**src/rtl/line_fetcher.sv**
```systemverilog
// line_fetcher: copies one display line from SDRAM into one half of the line
// buffer. The line is read as BURST_LEN-word bursts, and the frame generator
// gets a toggle acknowledge once the whole line has been written.
module line_fetcher #(
  parameter int WORDS_PER_LINE = 640,
  parameter int BURST_LEN      = 8
) (
  input  logic        clk,
  input  logic        reset,
  input  logic        g_req,
  output logic        g_ack,
  input  logic        g_cache_row,
  input  logic [9:0]  g_sdram_row,
  output logic        mem_req,
  input  logic        mem_ack,
  output logic [19:0] mem_addr,
  input  logic        mem_rvalid,
  input  logic [15:0] mem_rdata,
  output logic        wr_en,
  output logic [10:0] wr_address,
  output logic [15:0] wr_data,
  output logic        busy
);

  localparam int BCW = (BURST_LEN > 1) ? $clog2(BURST_LEN) : 1;

  localparam logic [1:0] S_IDLE = 2'd0;
  localparam logic [1:0] S_REQ  = 2'd1;
  localparam logic [1:0] S_DATA = 2'd2;
  localparam logic [1:0] S_DONE = 2'd3;

  localparam logic [9:0]     LAST_WORD = 10'(WORDS_PER_LINE - 1);
  localparam logic [BCW-1:0] LAST_BEAT = BCW'(BURST_LEN - 1);

  logic [1:0]     state;
  logic           req_lat;
  logic           cache_lat;
  logic [9:0]     row_lat;
  logic [9:0]     word_cnt;
  logic [BCW-1:0] burst_cnt;

  // Stage p0: the word returned by SDRAM, registered once before the buffer write
  logic           vld_p0;
  logic [15:0]    data_p0;
  logic           cap_p0;
  logic           beat_last;

  // The final beat of a burst is being written now, so nothing more belongs to this burst
  assign beat_last = vld_p0 && (burst_cnt == LAST_BEAT);
  // Only words that arrive during DATA are captured; anything else is stray traffic
  assign cap_p0    = mem_rvalid && (state == S_DATA) && !beat_last;

  assign wr_en      = vld_p0;
  assign wr_data    = data_p0;
  assign wr_address = {cache_lat, word_cnt};
  assign busy       = (state != S_IDLE);

  // Capture returned read words; reset drops any word still in flight
  always_ff @(posedge clk) begin
    if (reset) begin
      vld_p0  <= 1'b0;
      data_p0 <= '0;
    end else begin
      vld_p0 <= cap_p0;
      if (cap_p0) begin
        data_p0 <= mem_rdata;
      end
    end
  end

  // Fetch sequencer: latch the request, issue bursts, count written words, acknowledge
  always_ff @(posedge clk) begin
    if (reset) begin
      state     <= S_IDLE;
      g_ack     <= 1'b0;
      mem_req   <= 1'b0;
      mem_addr  <= '0;
      req_lat   <= 1'b0;
      cache_lat <= 1'b0;
      row_lat   <= '0;
      word_cnt  <= '0;
      burst_cnt <= '0;
    end else begin
      case (state)
        S_IDLE: begin
          if (g_req != g_ack) begin
            req_lat   <= g_req;
            cache_lat <= g_cache_row;
            row_lat   <= g_sdram_row;
            word_cnt  <= '0;
            burst_cnt <= '0;
            mem_req   <= 1'b1;
            mem_addr  <= {g_sdram_row, 10'd0};
            state     <= S_REQ;
          end
        end
        S_REQ: begin
          if (mem_ack) begin
            mem_req <= 1'b0;
            state   <= S_DATA;
          end
        end
        S_DATA: begin
          if (vld_p0) begin
            if (burst_cnt == LAST_BEAT) begin
              burst_cnt <= '0;
              if (word_cnt == LAST_WORD) begin
                // Hold the counter on the last word so the address never leaves the line
                state <= S_DONE;
              end else begin
                word_cnt <= word_cnt + 10'd1;
                mem_req  <= 1'b1;
                mem_addr <= {row_lat, word_cnt + 10'd1};
                state    <= S_REQ;
              end
            end else begin
              word_cnt  <= word_cnt + 10'd1;
              burst_cnt <= burst_cnt + BCW'(1);
            end
          end
        end
        S_DONE: begin
          g_ack <= req_lat;
          state <= S_IDLE;
        end
        default: state <= S_IDLE;
      endcase
    end
  end

endmodule

```
**config.mk**
```make
export PLATFORM = ihp-sg13g2
export DESIGN_NAME = line_fetcher
export DESIGN_NICKNAME = d
export VERILOG_FILES = /design/src/rtl/line_fetcher.sv
export SDC_FILE = /design/constraint.sdc
export NUM_CORES = 1
export LEC_CHECK = 0
export ABC_AREA = 1
export BUFFER_PORTS_ARGS = -buffer_cell sg13g2_buf_2
export CORE_ASPECT_RATIO = 1.75
export CORE_MARGIN = 20
export CORE_UTILIZATION = 53
export DETAILED_ROUTE_END_ITERATION = 10
export MAX_ROUTING_LAYER = Metal4
export PLACE_DENSITY = 0.81
export SLEW_MARGIN = 0
export SYNTH_ARGS = -nofsm -noshare
export SYNTH_HDL_FRONTEND = slang
export SYNTH_SLANG_ARGS = --single-unit
```
**constraint.sdc**
```tcl
create_clock -name clk -period 1.5 [get_ports clk]
set_input_delay 0.3 -clock clk [delete_from_list [all_inputs] [get_ports clk]]
set_output_delay 0.3 -clock clk [all_outputs]
set_load 0.02 [all_outputs]
```
**ihp-sg13g2_excerpts/config.mk**
```make
# From ihp-sg13g2/config.mk (excerpt)
# A value set with ?= is a default, which the design's own settings replace.
export DONT_USE_CELLS += \
sg13g2_lgcp_1 \
sg13g2_sighold \
sg13g2_slgcp_1 \
sg13g2_dfrbp_2
export IO_PLACER_V ?= Metal2
export IO_PLACER_H ?= Metal3
export MIN_ROUTING_LAYER    ?= Metal2
export MAX_ROUTING_LAYER    ?= Metal5
```
**ihp-sg13g2_excerpts/tech.lef**
```lef
# From ihp-sg13g2/lef/sg13g2_tech.lef (excerpt)
LAYER Metal2
  TYPE ROUTING ;
  DIRECTION VERTICAL ;
  PITCH 0.48 ;
  WIDTH 0.20 ;
END Metal2
LAYER Metal3
  TYPE ROUTING ;
  DIRECTION HORIZONTAL ;
  PITCH 0.42 ;
  WIDTH 0.20 ;
END Metal3
LAYER Metal4
  TYPE ROUTING ;
  DIRECTION VERTICAL ;
  PITCH 0.48 ;
  WIDTH 0.20 ;
END Metal4
LAYER Metal5
  TYPE ROUTING ;
  DIRECTION HORIZONTAL ;
  PITCH 0.42 ;
  WIDTH 0.20 ;
END Metal5
# From ihp-sg13g2/lef/sg13g2_stdcell.lef (excerpt)
SITE CoreSite
  CLASS CORE ;
  SIZE 0.48 BY 3.78 ;
END CoreSite
```
**ihp-sg13g2_excerpts/setRC.tcl**
```tcl
# From ihp-sg13g2/setRC.tcl (excerpt)
# Resistance in kohm and capacitance in pF, per um of wire. Final timing uses extracted values instead.
set_layer_rc -layer Metal2 -resistance 2.53519E-03 -capacitance 1.69121E-04
set_layer_rc -layer Metal3 -resistance 1.54329E-03 -capacitance 1.82832E-04
set_layer_rc -layer Metal4 -resistance 6.31424E-04 -capacitance 1.66454E-04
set_layer_rc -layer Metal5 -resistance 6.84051E-04 -capacitance 8.57431E-05
set_wire_rc -signal -resistance 2.07259E-03 -capacitance 1.73072E-04
set_wire_rc -clock -resistance 2.48603E-03 -capacitance 1.44812E-04
```
**ihp-sg13g2_excerpts/cells.lib**
```liberty
/* Excerpt of the cell library that the flow read, with its values unchanged. It holds, for a
   selection of cell families, the type with the most instances after synthesis of run 1. Some cells
   of the worst setup path after synthesis of run 1 are included. Some of that path's arcs have
   their delay table, with only the index points near the path's slews and loads. Everything else is
   left out. */
/* ihp-sg13g2/lib/sg13g2_stdcell_typ_1p20V_25C.lib */
library (sg13g2_stdcell_typ_1p20V_25C) {
  delay_model : table_lookup;
  capacitive_load_unit (1,pf);
  leakage_power_unit : "1pW";
  time_unit : "1ns";
  voltage_unit : "1V";
  nom_temperature : 25;
  nom_voltage : 1.2;
  operating_conditions (sg13g2_stdcell_typ_1p20V_25C) {
    process : 1;
    temperature : 25;
    voltage : 1.2;
  }
  lu_table_template (TIMING_DELAY_7x7ds1) {
    variable_1 : input_net_transition;
    variable_2 : total_output_net_capacitance;
  }
  cell (sg13g2_a21oi_1) {
    area : 9.072;
    cell_leakage_power : 114.477;
    pin (Y) {
      direction : "output";
      function : "!((A1*A2)+B1)";
    }
    pin (A1) {
      direction : "input";
      capacitance : 0.00301392;
    }
    pin (A2) {
      direction : "input";
      capacitance : 0.00304949;
    }
    pin (B1) {
      direction : "input";
      capacitance : 0.00287829;
    }
  }
  cell (sg13g2_buf_8) {
    area : 23.5872;
    pin (X) {
      direction : "output";
      function : "A";
      timing () {
        related_pin : "A";
        timing_sense : positive_unate;
        timing_type : combinational;
        cell_rise (TIMING_DELAY_7x7ds1) {
          index_1 ("0.0186, 0.0966, 0.174");
          index_2 ("0.001, 0.1872");
          values ( \
            "0.0558704, 0.128711", \
            "0.0936785, 0.167695", \
            "0.118276, 0.194256" \
          );
        }
      }
    }
    pin (A) {
      direction : "input";
      capacitance : 0.00856578;
    }
  }
  cell (sg13g2_dfrbpq_1) {
    area : 48.9888;
    cell_leakage_power : 510.516;
    pin (Q) {
      direction : "output";
      function : "IQ";
      timing () {
        related_pin : "CLK";
        timing_sense : non_unate;
        timing_type : rising_edge;
        cell_rise (TIMING_DELAY_7x7ds1) {
          index_1 ("0.0186, 0.0966");
          index_2 ("0.0234, 0.039");
          values ( \
            "0.221556, 0.264872", \
            "0.259702, 0.303134" \
          );
        }
      }
    }
    pin (CLK) {
      direction : "input";
      capacitance : 0.00276968;
    }
    pin (D) {
      direction : "input";
      capacitance : 0.00141962;
    }
    pin (RESET_B) {
      direction : "input";
      capacitance : 0.00508666;
    }
    ff (IQ,IQN) {
      clear : "RESET_B'";
      clocked_on : "CLK";
      next_state : "D";
    }
  }
  cell (sg13g2_inv_1) {
    area : 5.4432;
    cell_leakage_power : 63.0032;
    pin (Y) {
      direction : "output";
      function : "!(A)";
    }
    pin (A) {
      direction : "input";
      capacitance : 0.00286745;
    }
  }
  cell (sg13g2_nand2_2) {
    area : 10.8864;
    pin (Y) {
      direction : "output";
      function : "!(A*B)";
      timing () {
        related_pin : "A";
        timing_sense : negative_unate;
        timing_type : combinational;
        cell_rise (TIMING_DELAY_7x7ds1) {
          index_1 ("0.0186, 0.0966");
          index_2 ("0.001, 0.0468");
          values ( \
            "0.0204448, 0.0866931", \
            "0.0389719, 0.129352" \
          );
        }
        cell_fall (TIMING_DELAY_7x7ds1) {
          index_1 ("0.0186, 0.0966, 0.174");
          index_2 ("0.001, 0.0468");
          values ( \
            "0.027759, 0.128487", \
            "0.0486642, 0.169885", \
            "0.0604594, 0.205843" \
          );
        }
      }
    }
    pin (A) {
      direction : "input";
      capacitance : 0.00559162;
    }
    pin (B) {
      direction : "input";
      capacitance : 0.00571313;
    }
  }
  cell (sg13g2_nand3_1) {
    area : 9.072;
    pin (Y) {
      direction : "output";
      function : "!(A*B*C)";
      timing () {
        related_pin : "A";
        timing_sense : negative_unate;
        timing_type : combinational;
        cell_fall (TIMING_DELAY_7x7ds1) {
          index_1 ("0.0186, 0.0966, 0.174");
          index_2 ("0.001, 0.0234");
          values ( \
            "0.0439296, 0.180243", \
            "0.0694206, 0.217081", \
            "0.0856332, 0.252329" \
          );
        }
      }
    }
    pin (A) {
      direction : "input";
      capacitance : 0.00287977;
    }
    pin (B) {
      direction : "input";
      capacitance : 0.00300949;
    }
    pin (C) {
      direction : "input";
      capacitance : 0.00297917;
    }
  }
  cell (sg13g2_nor2_1) {
    area : 7.2576;
    cell_leakage_power : 82.9235;
    pin (Y) {
      direction : "output";
      function : "!(A+B)";
    }
    pin (A) {
      direction : "input";
      capacitance : 0.00304068;
    }
    pin (B) {
      direction : "input";
      capacitance : 0.00291906;
    }
  }
  cell (sg13g2_nor2_2) {
    area : 10.8864;
    pin (Y) {
      direction : "output";
      function : "!(A+B)";
      timing () {
        related_pin : "B";
        timing_sense : negative_unate;
        timing_type : combinational;
        cell_rise (TIMING_DELAY_7x7ds1) {
          index_1 ("0.0966, 0.174");
          index_2 ("0.001, 0.0234, 0.039");
          values ( \
            "0.0515849, 0.133242, 0.179925", \
            "0.062146, 0.161613, 0.212425" \
          );
        }
      }
    }
    pin (A) {
      direction : "input";
      capacitance : 0.00580332;
    }
    pin (B) {
      direction : "input";
      capacitance : 0.00560432;
    }
  }
  cell (sg13g2_nor3_1) {
    area : 9.072;
    pin (Y) {
      direction : "output";
      function : "!(A+B+C)";
      timing () {
        related_pin : "B";
        timing_sense : negative_unate;
        timing_type : combinational;
        cell_rise (TIMING_DELAY_7x7ds1) {
          index_1 ("0.0186, 0.0966");
          index_2 ("0.001, 0.0234");
          values ( \
            "0.0713288, 0.270165", \
            "0.0964829, 0.298894" \
          );
        }
      }
    }
    pin (A) {
      direction : "input";
      capacitance : 0.00301098;
    }
    pin (B) {
      direction : "input";
      capacitance : 0.00302226;
    }
    pin (C) {
      direction : "input";
      capacitance : 0.00289876;
    }
  }
  cell (sg13g2_o21ai_1) {
    area : 9.072;
    cell_leakage_power : 126.64;
    pin (Y) {
      direction : "output";
      function : "!((A1+A2)*B1)";
    }
    pin (A1) {
      direction : "input";
      capacitance : 0.00337155;
    }
    pin (A2) {
      direction : "input";
      capacitance : 0.0033406;
    }
    pin (B1) {
      direction : "input";
      capacitance : 0.00320963;
    }
  }
}
```
# The excerpt's cells in the synthesized netlist of run 1
# synth_cells_by_type
lib_cell	count	total_area_um2
a21oi_1	69	626.0
dfrbpq_1	66	3233.3
o21ai_1	51	462.7
inv_1	48	261.3
nor2_1	41	297.6
nor3_1	14	127.0
nand3_1	9	81.6
buf_8	6	141.5
nand2_2	5	54.4
nor2_2	1	10.9
types not in the excerpt (12)	45	382.8
all cells	355	5679.1

# Cell delays on the worst setup path before layout of run 1
# No wires, ideal clock.
# synth_launch
kind	register -> register
launch_clock_arrival_ns	0.0000
# synth_path_arcs
lib_cell	pins	edges	in_slew_ns	load_cap_pF	cell_delay_ns
dfrbpq_1	CLK to Q	rise to rise	0.0000	0.0347	0.2439
nand2_2	A to Y	rise to fall	0.1484	0.0111	0.0868
nor3_2	C to Y	fall to rise	0.0660	0.0154	0.1266
nand3_1	A to Y	rise to fall	0.1362	0.0137	0.1671
nor2_2	B to Y	fall to rise	0.1486	0.0146	0.1156
nand3_1	A to Y	rise to fall	0.0978	0.0055	0.0994
nand2_2	A to Y	fall to rise	0.0856	0.0205	0.0733
buf_8	A to X	rise to rise	0.0622	0.0299	0.0884
nor2_1	B to Y	rise to fall	0.0302	0.0030	0.0302
nor3_1	B to Y	fall to rise	0.0400	0.0014	0.0819
# synth_capture
arrival_ns	1.1131
t_required_ns	1.3707
setup_slack_ns	0.2576

==> reports/summary.txt, run 1 <==
================================================================================
Pin count of the biggest net entering global routing                          17
Count of hold buffers inserted by post-cts repair                              0
Syn Area/Cell                                                         16.0 sq um
Fmax                                                                     713 MHz
Clk buf depth                                                                  2
Crit path top cell by count                                         sg13g2_nand2_2
Std-Cell Core Area                                                   10300 sq um
Relative area change from synthesis to final layout                        30.4%
Category of the worst setup path launch point                               flop
Overall Global Routing Usage                                               10.8%
Hold Crit Depth                                                                2
Area of the die                                                      20900 sq um
Sequential fraction of the synthesis area                                  56.9%
Power per unit of standard cell area                                 803 nW/um^2
Critical register-to-register path startpoint                        word_cnt[0]
Global-route wire length before repair                                  17700 um
Final critical path time including I/O delays and setup                  1400 ps
Violated checks                                                     fanout limit
Status                                                              complete, but fails checks
Layout Cell Area excl Fill                                            7400 sq um
DRC violation total after the first TritonRoute iteration                    180
Standby leakage power                                                     218 nW
Cell variety after synth                                                      22
Port Buffers                                                                  82
Number of cells on the worst reg-to-reg path                                  10
TritonCTS clock tree                                                       built
Post-Synthesis Cell Area                                              5680 sq um
FF+latch area                                                         3230 sq um
Placed Area                                                           6890 sq um
Most frequent cells in the layout                                   88 x sg13g2_buf_2, 69 x sg13g2_a21oi_1, 66 x sg13g2_dfrbpq_1, 66 x sg13g2_tiehi, 62 x sg13g2_inv_1
Global placement routability congestion                                    0.624
Remaining global-route overflow                                                0
Critical path data required time                                         1700 ps
Total count of hold-check failures in the final report                         0
Critical Path AT                                                         1600 ps
Category of the critical setup timing path                               reg2reg
Register bit total from synthesis                                             66
Clock Skews                                                              3.37 ps
Warnings from Yosys                                                            1
Number of nets in the final layout                                           570
Highest metal layer with signal wires                                     Metal4
Level count of the clock H-tree                                                4
Avg Vias per Cell                                                           5.16
Number of tap instances                                                        0
Share of layout cells above drive strength 1                               21.5%
Setup violation total in the final timing report                               0
Average wire length per cell after detail routing                        21.1 um
Hold slack                                                                131 ps
Critical R2R Capture                                                mem_addr[18]
Area of combinational cells with multiple inputs                      1880 sq um
Slew Limit Headroom                                                        89.6%
Post-synthesis cell count                                                    355
Crit-path slowest cell                                              sg13g2_dfrbpq_1
Reg2Reg Setup Slack                                                       100 ps
Filler Cells Inserted                                                        514
Length of routed Metal4 wiring                                            404 um
Number of max-fanout violations in the final report                            1
Period utilisation layout                                                  93.5%
Peak fanout along the critical path                                            8
Post-detailed-routing wire length                                       11600 um
Commonest non-fill, non-tap cell in the layout                      sg13g2_buf_2
Hold Crit Class                                                           in2reg
Startpoint of the worst hold path                                          reset
Number of cell rows                                                           35
Ant diodes                                                                     0
Number of sinks driven by the clock tree                                      66
Final ANT Viol Nets                                                            0
CP Buf/Inv Count                                                               2
Die Span X                                                                118 um
Vias in the first global route                                              2770
Vias after detailed routing                                                 2838
Number of antenna violations at the first check in global routing              0
Max cap viols                                                                  0
Clock transition at path regs                                              30 ps
Transition at the pin with the smallest max-transition slack              260 ps
Clock insertion delay at the later pin of the skew report                 330 ps
Final core utilization                                                     72.0%
Clock tree root buffer cell                                         sg13g2_buf_4
Initial Util                                                               55.2%
IO Pins                                                                       83
Drt pass-1 iters                                                               4
Residual DRC                                                                   0
Chain of cells forming the critical path                            nand2_2 > nor3_2 > nand3_1 > nor2_2 > nand2_2 > nand2_2 > inv_4 > buf_1 > o21ai_1 > a21oi_1
Endpoint, Worst Hold                                                 mem_addr[6]
Die height                                                                177 um
Top delay family on crit path                                       simple AND/OR/NAND/NOR gates
Crit end category                                                           flop
Max stage delay on crit path                                              220 ps
Total CTS buffers                                                             17
Sum of net half-perimeters after detailed placement                      9320 um
Worst VDD drop                                                           7.29 mV
Metal3 Routed Length                                                     4060 um
Number of max-slew violations in the final report                              0
Routed length on Metal2                                                  7160 um
================================================================================
-- per-stage QoR --
step	setup WS, ps	power (W)	cells	TNS (ps)
after floorplan	258	0.00412	420	0
after global placement	184	0.00457	515	0
after detailed placement	127	0.00462	515	0
after CTS	105	0.00597	546	0
after global routing	-18.0	0.00623	550	-40.8
final	97.2	0.00594	550	0
-- worst max path at each step --
| stage | depth (start not counted) | from | end | slack [ps] |
|---|---|---|---|---|
| 6_report | 10 | word_cnt[0] | mem_addr[18] | 100 |
| 5_1_grt | 10 | word_cnt[1] | mem_addr[19] | -20 |
| 4_1_cts | 6 | state[1] | wr_data[11] | 110 |
| 3_5_place_dp | 7 | state[1] | word_cnt[1] | 130 |
| 3_3_place_gp | 8 | g_req | row_lat[9] | 180 |
| 2_1_floorplan | 9 | word_cnt[0] | word_cnt[2] | 260 |
-- registers in the layout, summed over array words and instances (netlist names), 2 cells and up --
signal	count
state	2
wr_data	16
row_lat	10
mem_addr	20
word_cnt	10
burst_cnt	3
-- synth_stat cells (all sizes together) --
cell     n  area share, %
nor4     2           0.38
nand3    9            1.4
buf     22            4.8
nor2    42            5.4
and2     1           0.16
o21ai   51            8.1
nand2b   4           0.64
nand2   20            2.9
nor3    15            2.5
xor2     1           0.26
a21oi   69             11
and3     1           0.22
dfrbpq  66             57
inv     51            5.0
tiehi    1           0.13
-- metal layers --
layer / global-route usage [%] / up-vias
Metal2: 23.3 / 1246
Metal3: 9.49 / 65
Metal1: - / 1527
Metal4: 0 / 0
Metal5: - / -
-- worst register-to-register path: cells and delay by family (launching register included) --
family | cells | stage delay [ps]
flops | 1 | 220
compound gates | 2 | 190
simple gates | 6 | 700
buf+inv | 2 | 180
-- power breakdown --
part	switching, W	internal [W]	total, W
sequential	0.000160	0.00301	0.00317
clock	0.000507	0.000830	0.00134
combinational	0.000930	0.000501	0.00143
total	0.00160	0.00434	0.00594
-- kinds of logic after synthesis --
logic type / share of synthesized area (%)
AO/OA/AOI/OAI: 19.2
AND/OR/NAND/NOR: 13.7
other: 0.128
buffers and inverters: 9.84
XOR/XNOR: 0.256
flip-flops: 56.9
-- cell type report --
class / count / share of cell area [%]
multi-input cells: 215 / 25.4
inverters: 51 / 3.87
flip-flops and latches: 66 / 43.7
tie cells: 66 / 6.47
repair buffers: 121 / 14.2
clock inverters: 14 / 1.03
clock buffers: 17 / 5.29
-- what timing repair did --
| action | 4_1_cts | 5_1_grt |
|---|---|---|
| setup endpoints to repair | 0 | 11 |
| setup buffers | 0 | 4 |
| resized for setup | 0 | 2 |
No activity file was read; power rests on OpenSTA's default activity.
==> run 2: changes to the inputs <==
ABC_AREA = default   (was 1)
CAP_MARGIN = 15   (was default)
PLACE_DENSITY = 0.8   (was 0.81)
==> reports/summary.txt, run 2 <==
==================================================================================
Ant diodes                                                                       0
Global-route wire length before repair                                    20100 um
Sequential fraction of the synthesis area                                    53.0%
Register bit total from synthesis                                               66
Unrepaired setup endpoints after global routing                                 no
Average wire length per cell after detail routing                          22.7 um
Period utilisation layout                                                    92.9%
IO Pins                                                                         83
Number of max-slew violations in the final report                                0
Initial Util                                                                 55.6%
Clk buf depth                                                                    2
Cell accounting for the most synthesized area                         sg13g2_dfrbpq_1
Category of the worst setup path launch point                                 flop
Vias after detailed routing                                                   3029
Clock Skews                                                                8.38 ps
Crit path capture                                                      word_cnt[8]
Vias in the first global route                                                3089
Max cap viols                                                                    0
Slew Limit Headroom                                                          87.5%
Hold slack                                                                  137 ps
Leading cell types by count after synthesis                           66 x sg13g2_dfrbpq_1, 66 x sg13g2_nand2_1, 57 x sg13g2_a21oi_1
Final ANT Viol Nets                                                              0
Number of tap instances                                                          0
Standby leakage power                                                       240 nW
Worst Setup SP                                                         word_cnt[0]
Level count of the clock H-tree                                                  4
Critical path data required time                                           1720 ps
Clock tree root buffer cell                                           sg13g2_buf_4
Chain of cells forming the critical path                              and4_1 > and4_1 > a221oi_1 > buf_1 > buf_1 > a21oi_2 > a21o_1
Clock transition at path regs                                                30 ps
Filler Cells Inserted                                                          529
Most frequent cells in the layout                                     87 x sg13g2_buf_2, 66 x sg13g2_nand2_1, 66 x sg13g2_dfrbpq_1, 66 x sg13g2_tiehi, 57 x sg13g2_a21oi_1
Post-synthesis cell count                                                      370
Overall Global Routing Usage                                                 11.5%
Transition at the pin with the smallest max-transition slack                314 ps
Reg2Reg Setup Slack                                                         110 ps
Clock insertion delay at the later pin of the skew report                   340 ps
Number of nets in the final layout                                             574
Flip-flop count of the largest register, all copies and words added             20
DRC violation total after the first TritonRoute iteration                      134
Count of hold buffers inserted by post-cts repair                                0
Die height                                                                  182 um
Status                                                                complete, but fails checks
Critical R2R Capture                                                   word_cnt[8]
Share of layout cells above drive strength 1                                 20.2%
Violated checks                                                       fanout limit
Number of max-fanout violations in the final report                              1
Count of buffers added by post-CTS timing repair for setup                       0
Register bank with the most flops                                         mem_addr
Post-detailed-routing wire length                                         12600 um
Critical Path AT                                                           1610 ps
Fmax                                                                       717 MHz
Syn Area/Cell                                                           16.5 sq um
Commonest non-fill, non-tap cell in the layout                        sg13g2_buf_2
Crit end category                                                             flop
Worst VDD drop                                                             11.1 mV
Leading post-synthesis cells by cell area                             sg13g2_dfrbpq_1 53%, sg13g2_a21oi_1 8.5%, sg13g2_nand2_1 7.8%
Number of sinks driven by the clock tree                                        66
Post-Synthesis Cell Area                                                6100 sq um
Relative area change from synthesis to final layout                          27.6%
Crit-path slowest cell                                                sg13g2_and4_1
Number of cell rows                                                             36
Top flip-flop cell by instance count after synthesis                  sg13g2_dfrbpq_1
Number of cells on the worst reg-to-reg path                                     7
Power per unit of standard cell area                                   698 nW/um^2
Global placement routability congestion                                      0.689
Setup violation total in the final timing report                                 0
Cell variety after synth                                                        29
TritonCTS clock tree                                                         built
Critical register-to-register path startpoint                          word_cnt[0]
Die Span X                                                                  121 um
Total count of hold-check failures in the final report                           0
Residual DRC                                                                     0
Warnings from Yosys                                                              1
Port Buffers                                                                    82
Area of the die                                                        22000 sq um
Drt pass-1 iters                                                                 4
Avg Vias per Cell                                                             5.47
Number of antenna violations at the first check in global routing                0
Std-Cell Core Area                                                     11000 sq um
Max stage delay on crit path                                                260 ps
Peak fanout along the critical path                                              7
Yosys top cell area share                                                    53.0%
Total CTS buffers                                                               17
Final critical path time including I/O delays and setup                    1390 ps
Remaining global-route overflow                                                  0
Sum of net half-perimeters after detailed placement                       10100 um
Resized cells post-CTS                                                           0
Category of the critical setup timing path                                 reg2reg
Total negative slack                                                          0 ps
Hold Crit Class                                                             in2reg
Pin count of the biggest net entering global routing                            17
==================================================================================
[run 2: power by group]
group	internal (W)	total, W	switching [W]
Sequential	0.00271	0.00281	0.0000965
Clock	0.000831	0.00135	0.000518
Combinational	0.000499	0.00128	0.000778
[run 2: critical path, delay by kind of cell (launching register included)]
family / cells / cell delay, ps
compound gates: 3 / 310
buf+inv: 2 / 270
flops: 1 / 250
simple gates: 2 / 450
[run 2: worst min-delay path by stage]
stage	to	startpoint	depth (start not counted)	slack [ps]
after floorplan	cache_lat	cache_lat	2	280
after global placement	wr_data[12]	wr_data[12]	2	280
after detailed placement	mem_addr[16]	mem_addr[16]	2	280
after CTS	wr_data[6]	mem_rdata[6]	3	120
after global routing	wr_data[12]	mem_rdata[12]	3	100
final	wr_data[5]	mem_rdata[5]	3	140
[run 2: stage by stage]
step	instances	utilization (%)	total power, W	instance area [sq um]	setup slack, ps
5_1_grt	554	70.9	0.00569	7790	6.48
3_5_place_dp	523	66.7	0.00409	7320	142
2_1_floorplan	435	-	0.00369	6580	207
3_3_place_gp	523	66.7	0.00405	7320	182
4_1_cts	554	70.9	0.00546	7790	119
6_report	554	70.9	0.00543	7790	106
[run 2: area by class of cell]
class / instances / area (sq um) / area share [%]
clock buffers: 17 / 392 / 5.03
clock inverters: 14 / 76.2 / 0.979
inverters: 12 / 65.3 / 0.839
multi-input cells: 261 / 2490 / 31.9
flip-flops and latches: 66 / 3230 / 41.5
tie cells: 66 / 479 / 6.15
repair buffers: 118 / 1050 / 13.5
[run 2: logic make-up (layout without fill, tap and decap cells)]
group | count (synthesis) | after routing | share of synthesized area [%]
other | 1 | 66 | 0.119
buffers and inverters | 42 | 161 | 6.18
AO/OA/AOI/OAI | 87 | 87 | 13.9
multiplexers | 11 | 11 | 3.27
flip-flops | 66 | 66 | 53.0
AND/OR/NAND/NOR | 152 | 152 | 20.9
XOR/XNOR | 11 | 11 | 2.62
[run 2: metal layers]
metal,global-route usage [%],wire (um),up-vias
Metal1,-,-,1609
Metal2,23.6,7490,1348
Metal3,11.1,4650,72
Metal4,0.146,462,0
Metal5,-,0,-
